$ cat src/rtl/trng_pkg.sv
// Shared definitions for the TRNG sequencing controller.
// Holds the one-hot phase encodings, default phase lengths and a small
// helper used to size the phase counter.
// Optional feature macro: TRNG_SEQ_HEALTH_EN adds the HALT state (4-bit state).
package trng_pkg;

    localparam int unsigned LOAD_CYCLES_DEF = 18;
    localparam int unsigned INIT_CYCLES_DEF = 36;

`ifdef TRNG_SEQ_HEALTH_EN
    localparam int unsigned STATE_W = 4;
`else
    localparam int unsigned STATE_W = 3;
`endif

    typedef logic [STATE_W-1:0] state_t;

    localparam state_t ST_LOAD = STATE_W'(3'b100);
    localparam state_t ST_INIT = STATE_W'(3'b010);
    localparam state_t ST_RUN  = STATE_W'(3'b001);
`ifdef TRNG_SEQ_HEALTH_EN
    localparam state_t ST_HALT = 4'b1000;
`endif

    function automatic int unsigned max_u(input int unsigned a, input int unsigned b);
        return (a > b) ? a : b;
    endfunction

endpackage

$ cat src/rtl/trng_ce_div.sv
// One NLFSR clock-enable divider channel: a DIV_W-bit modulo counter.
// Ports:
//   clk, rst     clock, asynchronous active-high reset
//   clr          holds the counter at 0 (asserted outside RUN)
//   div          divide ratio; 0 behaves as 1
//   tick_c       combinational tick, high when the counter sits at div-1
module trng_ce_div #(
    parameter int unsigned DIV_W = 4
) (
    input  logic             clk,
    input  logic             rst,
    input  logic             clr,
    input  logic [DIV_W-1:0] div,
    output logic             tick_c
);

    logic [DIV_W-1:0] cnt_q;
    logic [DIV_W-1:0] last;

    // A ratio of 0 collapses to 1, so the wrap point is 0 in both cases.
    assign last   = (div == '0) ? '0 : div - DIV_W'(1);
    assign tick_c = (cnt_q == last);

    // Modulo counter, wraps after the tick cycle.
    always_ff @(posedge clk or posedge rst) begin
        if (rst) begin
            cnt_q <= '0;
        end else if (clr || tick_c) begin
            cnt_q <= '0;
        end else begin
            cnt_q <= cnt_q + DIV_W'(1);
        end
    end

endmodule

$ cat src/rtl/trng_seq_ctrl.sv
// TRNG sequencing controller: steps the entropy datapath through LOAD, INIT
// and RUN, drives N_CE divided NLFSR clock-enables and handles reseed.
// Optional feature macro: TRNG_SEQ_HEALTH_EN adds health_fail/alarm and HALT.
// Ports:
//   clk, rst      clock, asynchronous active-high reset
//   start         reseed request (acted on in RUN, and in HALT)
//   ce_div        per-channel RUN divide ratios, channel i at [i*DIV_W +: DIV_W]
//   load_en       high in LOAD
//   init_en       high in INIT
//   run_en        high in RUN
//   ce            NLFSR clock-enables
//   ready         one-cycle pulse on the first RUN cycle
//   health_fail   health-test failure strobe (macro only)
//   alarm         sticky health alarm (macro only)
module trng_seq_ctrl
    import trng_pkg::*;
#(
    parameter int unsigned LOAD_CYCLES = LOAD_CYCLES_DEF,
    parameter int unsigned INIT_CYCLES = INIT_CYCLES_DEF,
    parameter int unsigned N_CE        = 3,
    parameter int unsigned DIV_W       = 4
) (
    input  logic                  clk,
    input  logic                  rst,
    input  logic                  start,
    input  logic [N_CE*DIV_W-1:0] ce_div,
    output logic                  load_en,
    output logic                  init_en,
    output logic                  run_en,
    output logic [N_CE-1:0]       ce,
    output logic                  ready
`ifdef TRNG_SEQ_HEALTH_EN
   ,input  logic                  health_fail,
    output logic                  alarm
`endif
);

    localparam int unsigned CNT_W = $clog2(max_u(LOAD_CYCLES, INIT_CYCLES));
    localparam logic [CNT_W-1:0] LOAD_LAST = CNT_W'(LOAD_CYCLES - 1);
    localparam logic [CNT_W-1:0] INIT_LAST = CNT_W'(INIT_CYCLES - 1);

    state_t                  state_q;
    state_t                  state_d;
    logic [CNT_W-1:0]        cnt_q;
    logic [CNT_W-1:0]        cnt_d;
    logic [N_CE*DIV_W-1:0]   div_q;
    logic                    ready_q;
    logic [N_CE-1:0]         tick_c;
    logic                    ch_clr;

    // State register.
    always_ff @(posedge clk or posedge rst) begin
        if (rst) begin
            state_q <= ST_LOAD;
        end else begin
            state_q <= state_d;
        end
    end

    // Next-state and phase counter logic.
    always_comb begin
        state_d = state_q;
        cnt_d   = cnt_q;
        case (state_q)
            ST_LOAD: begin
                if (cnt_q == LOAD_LAST) begin
                    state_d = ST_INIT;
                    cnt_d   = '0;
                end else begin
                    cnt_d = cnt_q + CNT_W'(1);
                end
            end
            ST_INIT: begin
                if (cnt_q == INIT_LAST) begin
                    state_d = ST_RUN;
                    cnt_d   = '0;
                end else begin
                    cnt_d = cnt_q + CNT_W'(1);
                end
            end
            ST_RUN: begin
`ifdef TRNG_SEQ_HEALTH_EN
                // A health failure wins over a simultaneous reseed request.
                if (health_fail) begin
                    state_d = ST_HALT;
                    cnt_d   = '0;
                end else if (start) begin
                    state_d = ST_LOAD;
                    cnt_d   = '0;
                end
`else
                if (start) begin
                    state_d = ST_LOAD;
                    cnt_d   = '0;
                end
`endif
            end
`ifdef TRNG_SEQ_HEALTH_EN
            ST_HALT: begin
                if (start) begin
                    state_d = ST_LOAD;
                    cnt_d   = '0;
                end
            end
`endif
            default: begin
                state_d = ST_LOAD;
                cnt_d   = '0;
            end
        endcase
    end

    // Phase enables and clock-enables decoded from the registered state.
    always_comb begin
        load_en = 1'b0;
        init_en = 1'b0;
        run_en  = 1'b0;
        ce      = '0;
        case (state_q)
            ST_LOAD: begin
                load_en = 1'b1;
                ce      = '1;
            end
            ST_INIT: begin
                init_en = 1'b1;
                ce      = {N_CE{cnt_q != '0}};
            end
            ST_RUN: begin
                run_en = 1'b1;
                ce     = tick_c;
            end
            default: ;
        endcase
    end

    // Phase counter, divide-ratio capture (LOAD only) and ready pulse.
    always_ff @(posedge clk or posedge rst) begin
        if (rst) begin
            cnt_q   <= '0;
            div_q   <= '0;
            ready_q <= 1'b0;
        end else begin
            cnt_q   <= cnt_d;
            ready_q <= (state_d == ST_RUN) && (state_q != ST_RUN);
            if (state_q == ST_LOAD) begin
                div_q <= ce_div;
            end
        end
    end

    assign ready = ready_q;

`ifdef TRNG_SEQ_HEALTH_EN
    logic alarm_q;

    // Alarm tracks residency in HALT; cleared on the start that leaves it.
    always_ff @(posedge clk or posedge rst) begin
        if (rst) begin
            alarm_q <= 1'b0;
        end else begin
            alarm_q <= (state_d == ST_HALT);
        end
    end

    assign alarm = alarm_q;
`endif

    // Channel counters only advance in RUN, so each RUN entry starts at phase 0.
    assign ch_clr = (state_q != ST_RUN);

    for (genvar i = 0; i < int'(N_CE); i++) begin : g_ch
        trng_ce_div #(
            .DIV_W (DIV_W)
        ) u_div (
            .clk    (clk),
            .rst    (rst),
            .clr    (ch_clr),
            .div    (div_q[i*DIV_W +: DIV_W]),
            .tick_c (tick_c[i])
        );
    end

endmodule

$ cat config.mk
export PLATFORM = ihp-sg13g2
export DESIGN_NAME = trng_seq_ctrl
export DESIGN_NICKNAME = d
export VERILOG_FILES = /design/src/rtl/trng_pkg.sv /design/src/rtl/trng_ce_div.sv /design/src/rtl/trng_seq_ctrl.sv
export SDC_FILE = /design/constraint.sdc
export NUM_CORES = 1
export LEC_CHECK = 0
export BUFFER_PORTS_ARGS = -buffer_cell sg13g2_buf_1
export CAP_MARGIN = 20
export CORE_ASPECT_RATIO = 1.25
export CORE_UTILIZATION = 45
export DETAILED_ROUTE_END_ITERATION = 8
export SYNTH_ARGS = -nofsm -noshare
export SYNTH_HDL_FRONTEND = slang
export SYNTH_HIERARCHICAL = 1
export SYNTH_SLANG_ARGS = --single-unit
$ cat constraint.sdc
create_clock -name clk -period 1.7 [get_ports clk]
set_clock_uncertainty 0.1 [all_clocks]
set_input_delay 0.51 -clock clk [delete_from_list [all_inputs] [get_ports clk]]
set_output_delay 0.51 -clock clk [all_outputs]
set_load 0.05 [all_outputs]
# ---- After elaboration in Yosys (flattened, before gate mapping)
# Cells that the tools add are included.
dict set report classes {
  n_reduce_logical 8
  n_addsub 7
  eq_ne 11
  mux 18
}
# cell n
set ops {}
lappend ops {{$mux 4} 6}
lappend ops {{$mux 6} 3}
lappend ops {{$pmux 3 s3} 2}
lappend ops {{$pmux 6 s3} 1}
lappend ops {{$add 4x1->4 const B} 3}
lappend ops {{$eq 4x4->1} 3}
lappend ops {{$logic_not 4->1} 3}
lappend ops {{$sub 4x1->4 const B} 3}
lappend ops {{$mux 3} 3}
lappend ops {{$add 6x1->6 const B} 1}
lappend ops {{$eq 3x1->1 const B} 2}
lappend ops {{$eq 6x5->1 const B} 1}
lappend ops {{$eq 6x6->1 const B} 1}
lappend ops {{$reduce_bool 6->1} 1}
lappend ops {{$eq 3x2->1 const B} 1}
lappend ops {{$eq 3x3->1 const B} 1}
lappend ops {{$logic_or 1x1->1} 3}
lappend ops {{$mux 1} 3}
lappend ops {{$ne 3x1->1 const B} 1}
lappend ops {{$ne 2x2->1 const B} 1}
lappend ops {{$logic_and 1x1->1} 1}
dict set report word_totals {
  output_inout_bits 7
  inputBits 15
  elab_cells 51
  register_bits 34
}

# ---- Depth between registers and ports, before layout
# Gate-level depths: netlist of the first run.
dict set report logic_depth {
  ltp_word 5
  depth_mapped 7
  mapped_depth_nobuf 7
}

# ---- Cells and area by module
# Netlist of the first run, hierarchy kept.
# module cells_per_inst seq_area_each_um2 instances area_per_inst_um2
set by_module_without_submodules {}
lappend by_module_without_submodules {trng_seq_ctrl 93 1077.8 1 1886.9}
lappend by_module_without_submodules {trng_ce_div 41 196.0 3 560.6}

# ---- Worst setup path before layout of the first run
# No wires, ideal clock.
dict set report synth_path {
  path_type {flip-flop to output port}
  start {register state_q[0]}
  end {output port ce[0]}
  arrival_time_ns 1.130
  n_path_buf 0
  required_ns 1.090
  path_slack_ns -0.040
  stages_incl_launch_ff 4
  cell_sequence {dfrbpq_1 -> nor2b_2 -> nand2_1 -> o21ai_1}
}
dict set report synth_via {
  elab_chain_cells 2
  word_cells_on_any_way 4
  classes_between {eq/ne (3); mux (1)}
}
# element line
set synth_lines {}
lappend synth_lines {{start: declaration} trng_seq_ctrl.sv:42} ;# state_t state_q;
lappend synth_lines {{start signal: assignment} trng_seq_ctrl.sv:56} ;# state_q <= state_d;
lappend synth_lines {{$eq 3x1->1 (tied with other cells)} trng_seq_ctrl.sv:119} ;# case (state_q)
lappend synth_lines {{$pmux 3 s3 (*)} trng_seq_ctrl.sv:119}
lappend synth_lines {{end: declaration} trng_seq_ctrl.sv:30} ;# output logic [N_CE-1:0] ce,
# Every way passes the cells marked *; elsewhere a longest branch is shown, timed or not.

# ---- Final worst setup path of the first run
dict set report layout_path {
  start {register div_q[9]}
  end {output port ce[2]}
}
dict set report layout_via {
  elab_chain_cells 4
  word_cells_on_any_way 5
  classes_between {add/sub (1); eq/ne (1); mux (2); reduce/logical (1)}
}
# element line
set layout_lines {}
lappend layout_lines {{start: declaration} trng_seq_ctrl.sv:46} ;# logic [N_CE*DIV_W-1:0] div_q;
lappend layout_lines {{start signal: assignment} trng_seq_ctrl.sv:146} ;# div_q <= ce_div;
lappend layout_lines {{$sub 4x1->4 / $logic_not 4->1 (equally long branches)} trng_ce_div.sv:21} ;# assign last = (div == '0) ? '0 : div - DIV_W'(1);
lappend layout_lines {{$mux 4 (*)} trng_ce_div.sv:21}
lappend layout_lines {{$eq 4x4->1 (*)} trng_ce_div.sv:22} ;# assign tick_c = (cnt_q == last);
lappend layout_lines {{net tick_c[2]} trng_seq_ctrl.sv:48} ;# logic [N_CE-1:0] tick_c;
lappend layout_lines {{$pmux 3 s3 (*)} trng_seq_ctrl.sv:119}
# The timed path passes the listed nets; every way through them passes the cells marked *.

==> flow_summary_export.csv, run 1 <==
group,metric,value,unit
outcome,run_status,"complete, but fails checks",
outcome,violations,"negative setup slack",
timing,rsz0062_at_grt,"yes",
worst_setup_path,r2r_slack,0.07,ns
worst_setup_path,timing.rr.start,"g_ch[2].u_div/cnt_q[1]",
worst_setup_path,critPathArrivalTime,1.27,ns
timing,post-route-period-util,1.11,
pwr,p_leak,211,nW
detailed_routing,drt_first_pass_iters,4,
clock_network,clkLatencyLatePin,0.23,ns
timing,final_hold_viol_count,0,
worst_hold_path,min_from,"g_ch[1].u_div/cnt_q[0]",
detailed_routing,drt-vias-per-instance,5.75,
logic_synthesis,synth_top_cell_by_area,"dfrbpq_1",
detailed_routing,drt_iter0_drc,94,
global_route,grt_pass1_wl,11000,µm
placed_design,place_congestion,0.519,
worst_hold_path,min_path_type,"register to register",
clock_network,path_clk_slew,0.04,ns
die,dieHeight,135,µm
die,die_x,115,µm
logic_synthesis,ys_seq_elements,34,
logic_synthesis,synth_cell_types,30,
logic_synthesis,synth_top_area_share,0.467,
detailed_routing,antenna_left,0,
timing,fmax,531,MHz
timing,worst_pin_slew,0.251,ns
clock_network,tritoncts,"done",
detailed_routing,vias,1799,
global_route,grt_antenna_before_repair,0,
global_route,grt_max_degree,9,
worst_setup_path,path_delay_family,"compound AO/OA/AOI/OAI gates",
logic_synthesis,syn_inst,216,
timing,setup_viol,3,
clock_network,postCtsHoldBufs,0,
final_layout,antenna_cells,0,
logic_synthesis,synth.cells.most_frequent,"34 x dfrbpq_1, 29 x nor2_1, 22 x o21ai_1, 18 x inv_1",
global_route,overflow,0,
clock_network,ctsHtreeMaxLevel,3,
final_layout,fin_cells,313,
detailed_routing,wl_per_cell,20.5,µm
pwr,power,1.60,mW
worst_setup_path,crit_type,"register to output port",
logic_synthesis,yosys_warnings,6,
clock_network,cts_max_path_buffers,2,
global_route,gr-usage-metal2,0.169,
die,initial_utilization,0.477,
worst_setup_path,crit_required,1.09,ns
global_route,grtUsagemetal4,0,
timing,tns,-0.462,ns
worst_setup_path,r2r-end,"g_ch[2].u_div/cnt_q[3]",
worst_hold_path,hold_depth,1,
logic_synthesis,netlist_area,3570,µm²
detailed_routing,drc,0,
placed_design,detailed_place.area,3900,µm²
worst_setup_path,cp_num_cells,8,
global_route,gr-usage-metal3,0.0935,
die,taps,0,
final_layout,finalNetCount,323,
timing,period_needed,1.88,ns
clock_network,clock-root-buffer,"buf_4",
timing,drv_fanout,0,
clock_network,cts.sinks,34,
placed_design,place_ws,0.0656,ns
logic_synthesis,seq_area_frac_synth,0.467,
worst_setup_path,crit_chain,"o21ai_1 -> nand3_1 -> buf_1 -> mux2_2 -> nor2_2 -> inv_1 -> o21ai_1 -> buf_8",
timing,slew_headroom,0.900,
run,maxCapViolCount,0,
pwr,peakVddDrop,3.36,mV
global_route,groute.usage.overall,0.0637,
timing,layout_setup_ws,-0.185,ns
logic_synthesis,syn_area_per_cell,16.5,µm²
final_layout,layout-area-overhead-vs-synth,24.7,%
die,io-pin-count,22,
worst_setup_path,crit_top_cell,"o21ai_1",
die,placementRows,25,
worst_setup_path,crit_path_end_kind,"output port",
worst_setup_path,worstRegToRegCells,15,
logic_synthesis,ys_top_cells_by_area,"dfrbpq_1 47%, mux2_1 6.1%, nor2_1 5.9%, o21ai_1 5.6%, xnor2_1 4.9%",
global_route,grt_pass1_vias,1919,
worst_setup_path,startpoint_type,"register",
worst_setup_path,slowest_delay,0.22,ns
worst_setup_path,cp_max_fo,7,
logic_synthesis,ys.flop_type,"dfrbpq_1",
die,die_area,15400,µm²
placed_design,placedCellCount,256,
placed_design,place_hpwl,4310,µm
final_layout,final_area,4450,µm²
global_route,grt-busiest-layer,"Metal2",
logic_synthesis,synthesis.nets,231,
worst_setup_path,slowest_stage,"dfrbpq_2",
worst_hold_path,hold_end,"g_ch[1].u_div/cnt_q[0]",
detailed_routing,totalWireLength,6410,µm
placed_design,port_buffers,21,
logic_synthesis,synth_most_common_cell,"dfrbpq_1",
final_layout,final_layout_size_suffix_gt1_frac,0.157,
timing,maxSlewViolCount,0,
clock_network,cts_inserted_buffers,9,
pwr,p_per_area,359,nW/µm²
worst_setup_path,crit_buf_inv,3,
die,design.core.area,7480,µm²
logic make-up (layout without fill, tap and decap cells):
family,after synthesis,count (layout),share of synthesized area
AND/OR/NAND/NOR,80,80,0.201
AO/OA/AOI/OAI,51,51,0.153
flip-flops,34,34,0.467
buffers and inverters,21,118,0.0402
XOR/XNOR,15,15,0.0610
multiplexers,15,15,0.0778
worst register-to-register path: cells and delay by family, from the launching register on:
family,cells,stage delay (ns)
buffers and inverters,10,0.71
AO/OA/AOI/OAI,3,0.33
flip-flops,1,0.22
XOR/XNOR,1,0.10
AND/OR/NAND/NOR,1,0.05
routing by layer:
metal	part of all wire	wire (µm)
Metal4	0.019	123
Metal2	0.58	3730
Metal5	0	0
Metal3	0.40	2560
flip-flops by register name, summed over array words and instances, names as in the netlist:
name / flops
ready: 1
g_ch.u_div/cnt_q: 12
div_q: 12
state_q: 3
cnt_q: 6
stage by stage:
stage | utilization | hold slack [ns]
floorplan | - | 0.183
finish | 0.594 | 0.232
global placement | 0.520 | 0.218
detailed placement | 0.520 | 0.222
global route | 0.594 | 0.256
CTS | 0.591 | 0.237
layout by cell type (no fill, tap or decap), types with 5 or more instances in the layout:
| master | count |
|---|---|
| nand3_1 | 8 |
| a21o_1 | 6 |
| inv_1 | 23 |
| a221oi_1 | 7 |
| nor2_1 | 23 |
| nor2b_1 | 6 |
| buf_1 | 75 |
| nand2b_1 | 5 |
| a21oi_1 | 6 |
| buf_4 | 9 |
| dfrbpq_2 | 12 |
| o21ai_1 | 22 |
| a22oi_1 | 8 |
| mux2_1 | 12 |
| buf_2 | 5 |
| nand2_1 | 6 |
| xnor2_1 | 12 |
| nor2_2 | 6 |
| nand3b_1 | 6 |
| dfrbpq_1 | 22 |
cell type report:
type,count,area (µm²)
Multi-Input combinational cell,161,1810
Inverter,19,107
Clock inverter,6,32.7
Fill cell,417,3040
Timing Repair Buffer,83,677
Clock buffer,10,138
Sequential cell,34,1690
worst max path at each step:
| stage | end | slack, ns | from |
|---|---|---|---|
| 6_report | ce[2] | -0.18 | div_q[9] |
| 5_1_grt | ce[2] | -0.26 | div_q[9] |
| 4_1_cts | ce[1] | -0.13 | div_q[5] |
| 3_5_place_dp | ce[1] | 0.07 | div_q[7] |
| 3_3_place_gp | ce[1] | 0.09 | div_q[7] |
| 2_1_floorplan | ce[0] | 0.003 | div_q[1] |
where the power goes:
group	internal, mW	switching [mW]
clock network	0.211	0.203
logic	0.0515	0.0489
registers	1.07	0.0135
repair_timing:
item,4_1_cts,5_1_grt
resized for setup,10,13
setup buffers,46,10
pin swaps,14,16
setup endpoints to repair,3,12
Power figures use the tool's default switching activity.
==> run 2: changes to the inputs <==
- CORE_UTILIZATION: 45 -> 59
- PLACE_DENSITY: not set -> 0.82
==> run 2 against run 1 <==
  * Critical path depth unchanged
  * Cell count grew 1.3%
  * Critical endpoint is now ce[1]
  * Utilization increased by 19 points
  * The run still ends with negative setup slack unresolved
  * Highest routed layer unchanged
==> flow_summary_export.csv, run 2 (synthesis results as in run 1) <==
group,metric,value,unit
clock_network,cts.sinks,34,
run,maxCapViolCount,0,
final_layout,finalNetCount,328,
global_route,grt_pass1_wl,10600,µm
clock_network,clock-root-buffer,"buf_4",
global_route,overflow,0,
global_route,grt_antenna_before_repair,0,
outcome,violations,"negative setup slack",
timing,setup_viol,3,
pwr,power,1.58,mW
timing,final_hold_viol_count,0,
die,design.core.area,5750,µm²
worst_setup_path,crit_path_end_kind,"output port",
final_layout,final_layout_size_suffix_gt1_frac,0.174,
worst_setup_path,crit_top_cell,"o21ai_1",
worst_setup_path,critPathArrivalTime,1.30,ns
detailed_routing,antenna_left,0,
detailed_routing,vias,1900,
placed_design,place_hpwl,4400,µm
timing,period_needed,1.91,ns
timing,maxSlewViolCount,0,
final_layout,final_cell_mix,"79 x buf_1, 25 x nor2_1, 23 x inv_1",
final_layout,layout-area-overhead-vs-synth,26.0,%
die,dieHeight,122,µm
worst_hold_path,hold_depth,1,
die,initial_utilization,0.621,
clock_network,ctsHtreeMaxLevel,3,
outcome,run_status,"complete, but fails checks",
worst_setup_path,r2r_slack,0.08,ns
pwr,swShare,0.160,
worst_setup_path,crit_required,1.09,ns
worst_setup_path,cp_max_fo,6,
timing,slew_headroom,0.911,
final_layout,fill_cells,239,
timing,rsz0062_at_grt,"yes",
die,taps,0,
pwr,p_per_area,351,nW/µm²
final_layout,layout_commonest_cell,"buf_1",
clock_network,tritoncts,"done",
worst_setup_path,crit_chain,"buf_1 -> o21ai_1 -> nand3_1 -> mux2_2 -> nor2_2 -> inv_1 -> o21ai_1 -> buf_8",
worst_setup_path,timing.rr.start,"div_q[5]",
timing,worst_pin_slew,0.223,ns
worst_setup_path,startpoint_type,"register",
detailed_routing,drc,0,
detailed_routing,wl_per_cell,21.1,µm
clock_network,path_clk_slew,0.04,ns
pwr,p_leak,108,nW
worst_setup_path,r2r-end,"g_ch[1].u_div/cnt_q[1]",
detailed_routing,drt_first_pass_iters,4,
worst_setup_path,path_delay_family,"compound AO/OA/AOI/OAI gates",
worst_hold_path,min_path_type,"register to register",
global_route,grt_max_degree,9,
worst_setup_path,crit_buf_inv,3,
worst_hold_path,hold_end,"g_ch[2].u_div/cnt_q[0]",
timing,layout_setup_ws,-0.209,ns
die,placementRows,22,
worst_setup_path,worstRegToRegCells,13,
detailed_routing,drt_iter0_drc,104,
clock_network,clkLatencyLatePin,0.22,ns
worst_setup_path,crit_type,"register to output port",
placed_design,port_buffers,21,
detailed_routing,totalWireLength,6670,µm
detailed_routing,drt-vias-per-instance,5.99,
pwr,internal-power,1.33,mW
timing,drv_fanout,0,
final_layout,reg_top3,"div_q (12), g_ch.u_div/cnt_q (12), cnt_q (6)",
timing,fmax,524,MHz
placed_design,place_ws,0.0748,ns
timing,post-route-period-util,1.12,
global_route,grt_pass1_vias,1762,
die,io-pin-count,22,
worst_setup_path,slowest_stage,"dfrbpq_2",
pwr,p_seq_frac,0.687,
clock_network,postCtsHoldBufs,0,
worst_hold_path,min_from,"g_ch[2].u_div/cnt_q[0]",
timing,hold_slack,0.212,ns
die,die_area,12800,µm²
clock_network,cts_inserted_buffers,9,
die,die_x,105,µm
clock_network,cts_max_path_buffers,2,
pwr,clkPwrFrac,0.248,
worst_setup_path,startpoint,"div_q[5]",
worst_setup_path,slowest_delay,0.21,ns
placed_design,place_congestion,0.479,
pwr,p_sw,0.252,mW
pwr,peakVddDrop,3.29,mV
pwr,p_comb_frac,0.065,
final_layout,antenna_cells,0,
global_route,groute.usage.overall,0.0758,
## run 2: cell count changes in the layout (fill, tap and decap cells not counted), sizes merged
| cell | change |
|---|---|
| buf | +4 |
## run 2: layer usage
| layer | track usage | vias up | wire (µm) |
|---|---|---|---|
| Metal2 | 0.209 | 838 | 3690 |
| Metal1 | - | 985 | - |
| Metal3 | 0.107 | 77 | 2580 |
| Metal5 | 0 | - | 0 |
| Metal4 | 0.00276 | 0 | 404 |
## run 2: worst max path at each step
stage	end	slack, ns	depth (start not counted)
4_1_cts	ce[1]	-0.11	7
3_3_place_gp	ce[2]	0.09	7
5_1_grt	ce[0]	-0.28	7
3_5_place_dp	ce[2]	0.07	7
2_1_floorplan	ce[0]	0.003	6
6_report	ce[1]	-0.21	8
## run 2: power groups by stage
stage,registers (mW),logic (mW),clock network (mW)
3_5_place_dp,1.09,0.0630,0
2_1_floorplan,1.09,0.0449,0
4_1_cts,1.08,0.0897,0.402
6_report,1.08,0.102,0.391
3_3_place_gp,1.09,0.0615,0
5_1_grt,1.08,0.114,0.433
## run 2: area by class of cell
cell class	count	area, µm²	share of cell area
Clock buffer	9	131	0.0291
Clock inverter	6	32.7	0.00726
Inverter	19	107	0.0238
Multi-Input combinational cell	161	1820	0.404
Sequential cell	34	1700	0.377
Timing Repair Buffer	88	713	0.159
## run 2: timing repair
| action | 4_1_cts | 5_1_grt |
|---|---|---|
| pin swaps | 18 | 13 |
| endpoints found under the hold margin | 0 | 0 |
| setup buffers | 40 | 25 |
| gates resized for setup | 17 | 9 |
| setup endpoints to repair | 4 | 11 |
## run 2: worst register-to-register path, stage delays in order, from the launching register on
cell and delay (ns):
dfrbpq_2 0.21, buf_1 0.08, o21ai_1 0.13, nand3_1 0.15, buf_1 0.11, buf_2 0.08, buf_1 0.06, buf_1 0.06
buf_1 0.07, buf_1 0.06, buf_1 0.08, a221oi_1 0.15, buf_2 0.13, nor2_1 0.04
## run 2: stage by stage
stage	instances	instance area, µm²	util	setup TNS, ns
2_1_floorplan	216	3580	-	0
3_3_place_gp	249	3860	0.671	0
3_5_place_dp	249	3860	0.671	0
4_1_cts	304	4370	0.760	-0.651
5_1_grt	317	4500	0.782	-0.918
6_report	317	4500	0.782	-0.517
==> run 3: changes to the inputs <==
- PLACE_DENSITY: 0.82 -> 0.79
==> run 3 against run 2 <==
  * The flow still finishes with violations (negative setup slack)
  * Largest cell class unchanged
  * Count of clock-buffer cells in the layout unchanged
  * Cell area decreased by 6.7%
  * Critical path depth decreased by 1
  * Total power down 0.96%
  * Flip-flop and latch count is the same
  * Worst hold slack better by 0.011 ns
  * Maximum frequency increased by 4.4%
  * Utilization shrank 5.2 points
  * Sequential power about the same
  * Clock power rose by 2%
  * Cell count fell by 11%
  * Largest power group unchanged
  * Combinational power is 24% lower
==> flow_summary_export.csv, run 3 (synthesis results as in run 1) <==
group,metric,value,unit
clock_network,ctsHtreeMaxLevel,3,
detailed_routing,totalWireLength,6430,µm
global_route,grt_pass1_vias,1631,
worst_setup_path,cp_max_fo,7,
global_route,grt_max_degree,9,
final_layout,final_layout_size_suffix_gt1_frac,0.164,
worst_setup_path,slowest_stage,"dfrbpq_2",
worst_setup_path,crit_path_end_kind,"output port",
timing,final_hold_viol_count,0,
clock_network,cts.sinks,34,
die,initial_utilization,0.621,
clock_network,clkLatencyLatePin,0.22,ns
timing,fmax,547,MHz
global_route,gr-usage-metal3,0.0983,
die,taps,0,
timing,slew_headroom,0.889,
final_layout,post-route-util,0.730,
final_layout,fill_cells,271,
timing,maxSlewViolCount,0,
worst_setup_path,crit_required,1.09,ns
worst_setup_path,crit_type,"register to output port",
global_route,groute.usage.overall,0.0721,
worst_setup_path,startpoint_type,"register",
clock_network,clock-root-buffer,"buf_4",
detailed_routing,drt_first_pass_iters,4,
pwr,p_leak,118,nW
outcome,run_status,"complete, but fails checks",
die,die_x,105,µm
clock_network,cts_inserted_buffers,9,
detailed_routing,vias,1766,
detailed_routing,drc,0,
worst_setup_path,crit_chain,"o21ai_1 -> nand3_1 -> mux2_2 -> nor2_2 -> inv_1 -> o21ai_1 -> buf_8",
timing,drv_fanout,0,
die,design.core.area,5750,µm²
die,io-pin-count,22,
final_layout,layout-area-overhead-vs-synth,17.5,%
global_route,gr-usage-metal2,0.203,
timing,post-route-period-util,1.08,
worst_setup_path,slowest_delay,0.23,ns
placed_design,port_buffers,21,
placed_design,place_hpwl,4230,µm
pwr,p_per_area,373,nW/µm²
die,placementRows,22,
global_route,grtUsagemetal4,0.00276,
global_route,grt-busiest-layer,"Metal2",
worst_hold_path,min_path_type,"register to register",
timing,setup_viol,3,
timing,worst_pin_slew,0.279,ns
final_layout,finalNetCount,292,
worst_setup_path,critPathArrivalTime,1.22,ns
global_route,grt_pass1_wl,9930,µm
detailed_routing,drt_iter0_drc,87,
final_layout,reg_top3,"div_q (12), g_ch.u_div/cnt_q (12), cnt_q (6)",
detailed_routing,drt-vias-per-instance,6.28,
worst_setup_path,path_delay_family,"compound AO/OA/AOI/OAI gates",
pwr,peakVddDrop,2.74,mV
detailed_routing,antenna_left,0,
timing,rsz0062_at_grt,"yes",
worst_setup_path,crit_buf_inv,2,
global_route,overflow,0,
timing,layout_setup_ws,-0.129,ns
die,dieHeight,122,µm
clock_network,path_clk_slew,0.04,ns
worst_setup_path,r2r_slack,0.48,ns
timing,hold_slack,0.223,ns
timing,period_needed,1.83,ns
run,maxCapViolCount,0,
global_route,grt_antenna_before_repair,0,
clock_network,cts_max_path_buffers,2,
clock_network,tritoncts,"done",
outcome,violations,"negative setup slack",
worst_setup_path,crit_top_cell,"o21ai_1",
detailed_routing,wl_per_cell,22.9,µm
final_layout,final_cell_mix,"47 x buf_1, 26 x nor2_1, 23 x inv_1",
final_layout,layout_commonest_cell,"buf_1",
final_layout,antenna_cells,0,
placed_design,place_congestion,0.495,
die,die_area,12800,µm²
[run 3: cell type report]
type	count	area, µm²	share of cell area
clock buffers	9	131	0.0311
inverters	19	107	0.0255
repair buffers	52	430	0.103
clock inverters	6	32.7	0.00779
flip-flops and latches	34	1690	0.404
multi-input cells	161	1800	0.429
[run 3: timing repair]
item	in CTS	in global routing
pin swaps	11	10
setup buffers	8	7
endpoints found under the setup margin	4	5
resized for setup	14	7
hold buffers	0	0
cloned	0	0
[run 3: metal layers]
layer / wire length (µm) / part of all wire
Metal2: 3670 / 0.57
Metal3: 2440 / 0.38
Metal4: 313 / 0.049
Metal5: 0 / 0
[run 3: power by group]
group | switching (mW) | internal (mW) | total [mW]
registers | 0.0155 | 1.07 | 1.09
logic | 0.0413 | 0.0367 | 0.0780
clock network | 0.194 | 0.204 | 0.399
total | 0.251 | 1.31 | 1.56
[run 3: path summary, 6_finish.rpt]
path	from	end	depth (start not counted)
max in group asynchronous	rst	state_q[0]	3
min in group asynchronous	rst	g_ch[1].u_div/cnt_q[3]	2
min	g_ch[1].u_div/cnt_q[0]	g_ch[1].u_div/cnt_q[0]	1
min reg2reg	g_ch[1].u_div/cnt_q[0]	g_ch[1].u_div/cnt_q[0]	1
max reg2reg	state_q[0]	g_ch[2].u_div/cnt_q[1]	6
max	div_q[5]	ce[1]	7
[run 3: per-stage QoR]
stage | std cells | setup WS, ns | power (mW) | setup TNS, ns | cell area (µm²)
2_1_floorplan | 216 | 0.00321 | 1.13 | 0 | 3580
3_3_place_gp | 251 | 0.0788 | 1.15 | 0 | 3860
3_5_place_dp | 251 | 0.0698 | 1.16 | 0 | 3860
4_1_cts | 274 | -0.119 | 1.56 | -0.326 | 4120
5_1_grt | 281 | -0.231 | 1.61 | -0.637 | 4190
6_report | 281 | -0.129 | 1.56 | -0.361 | 4190
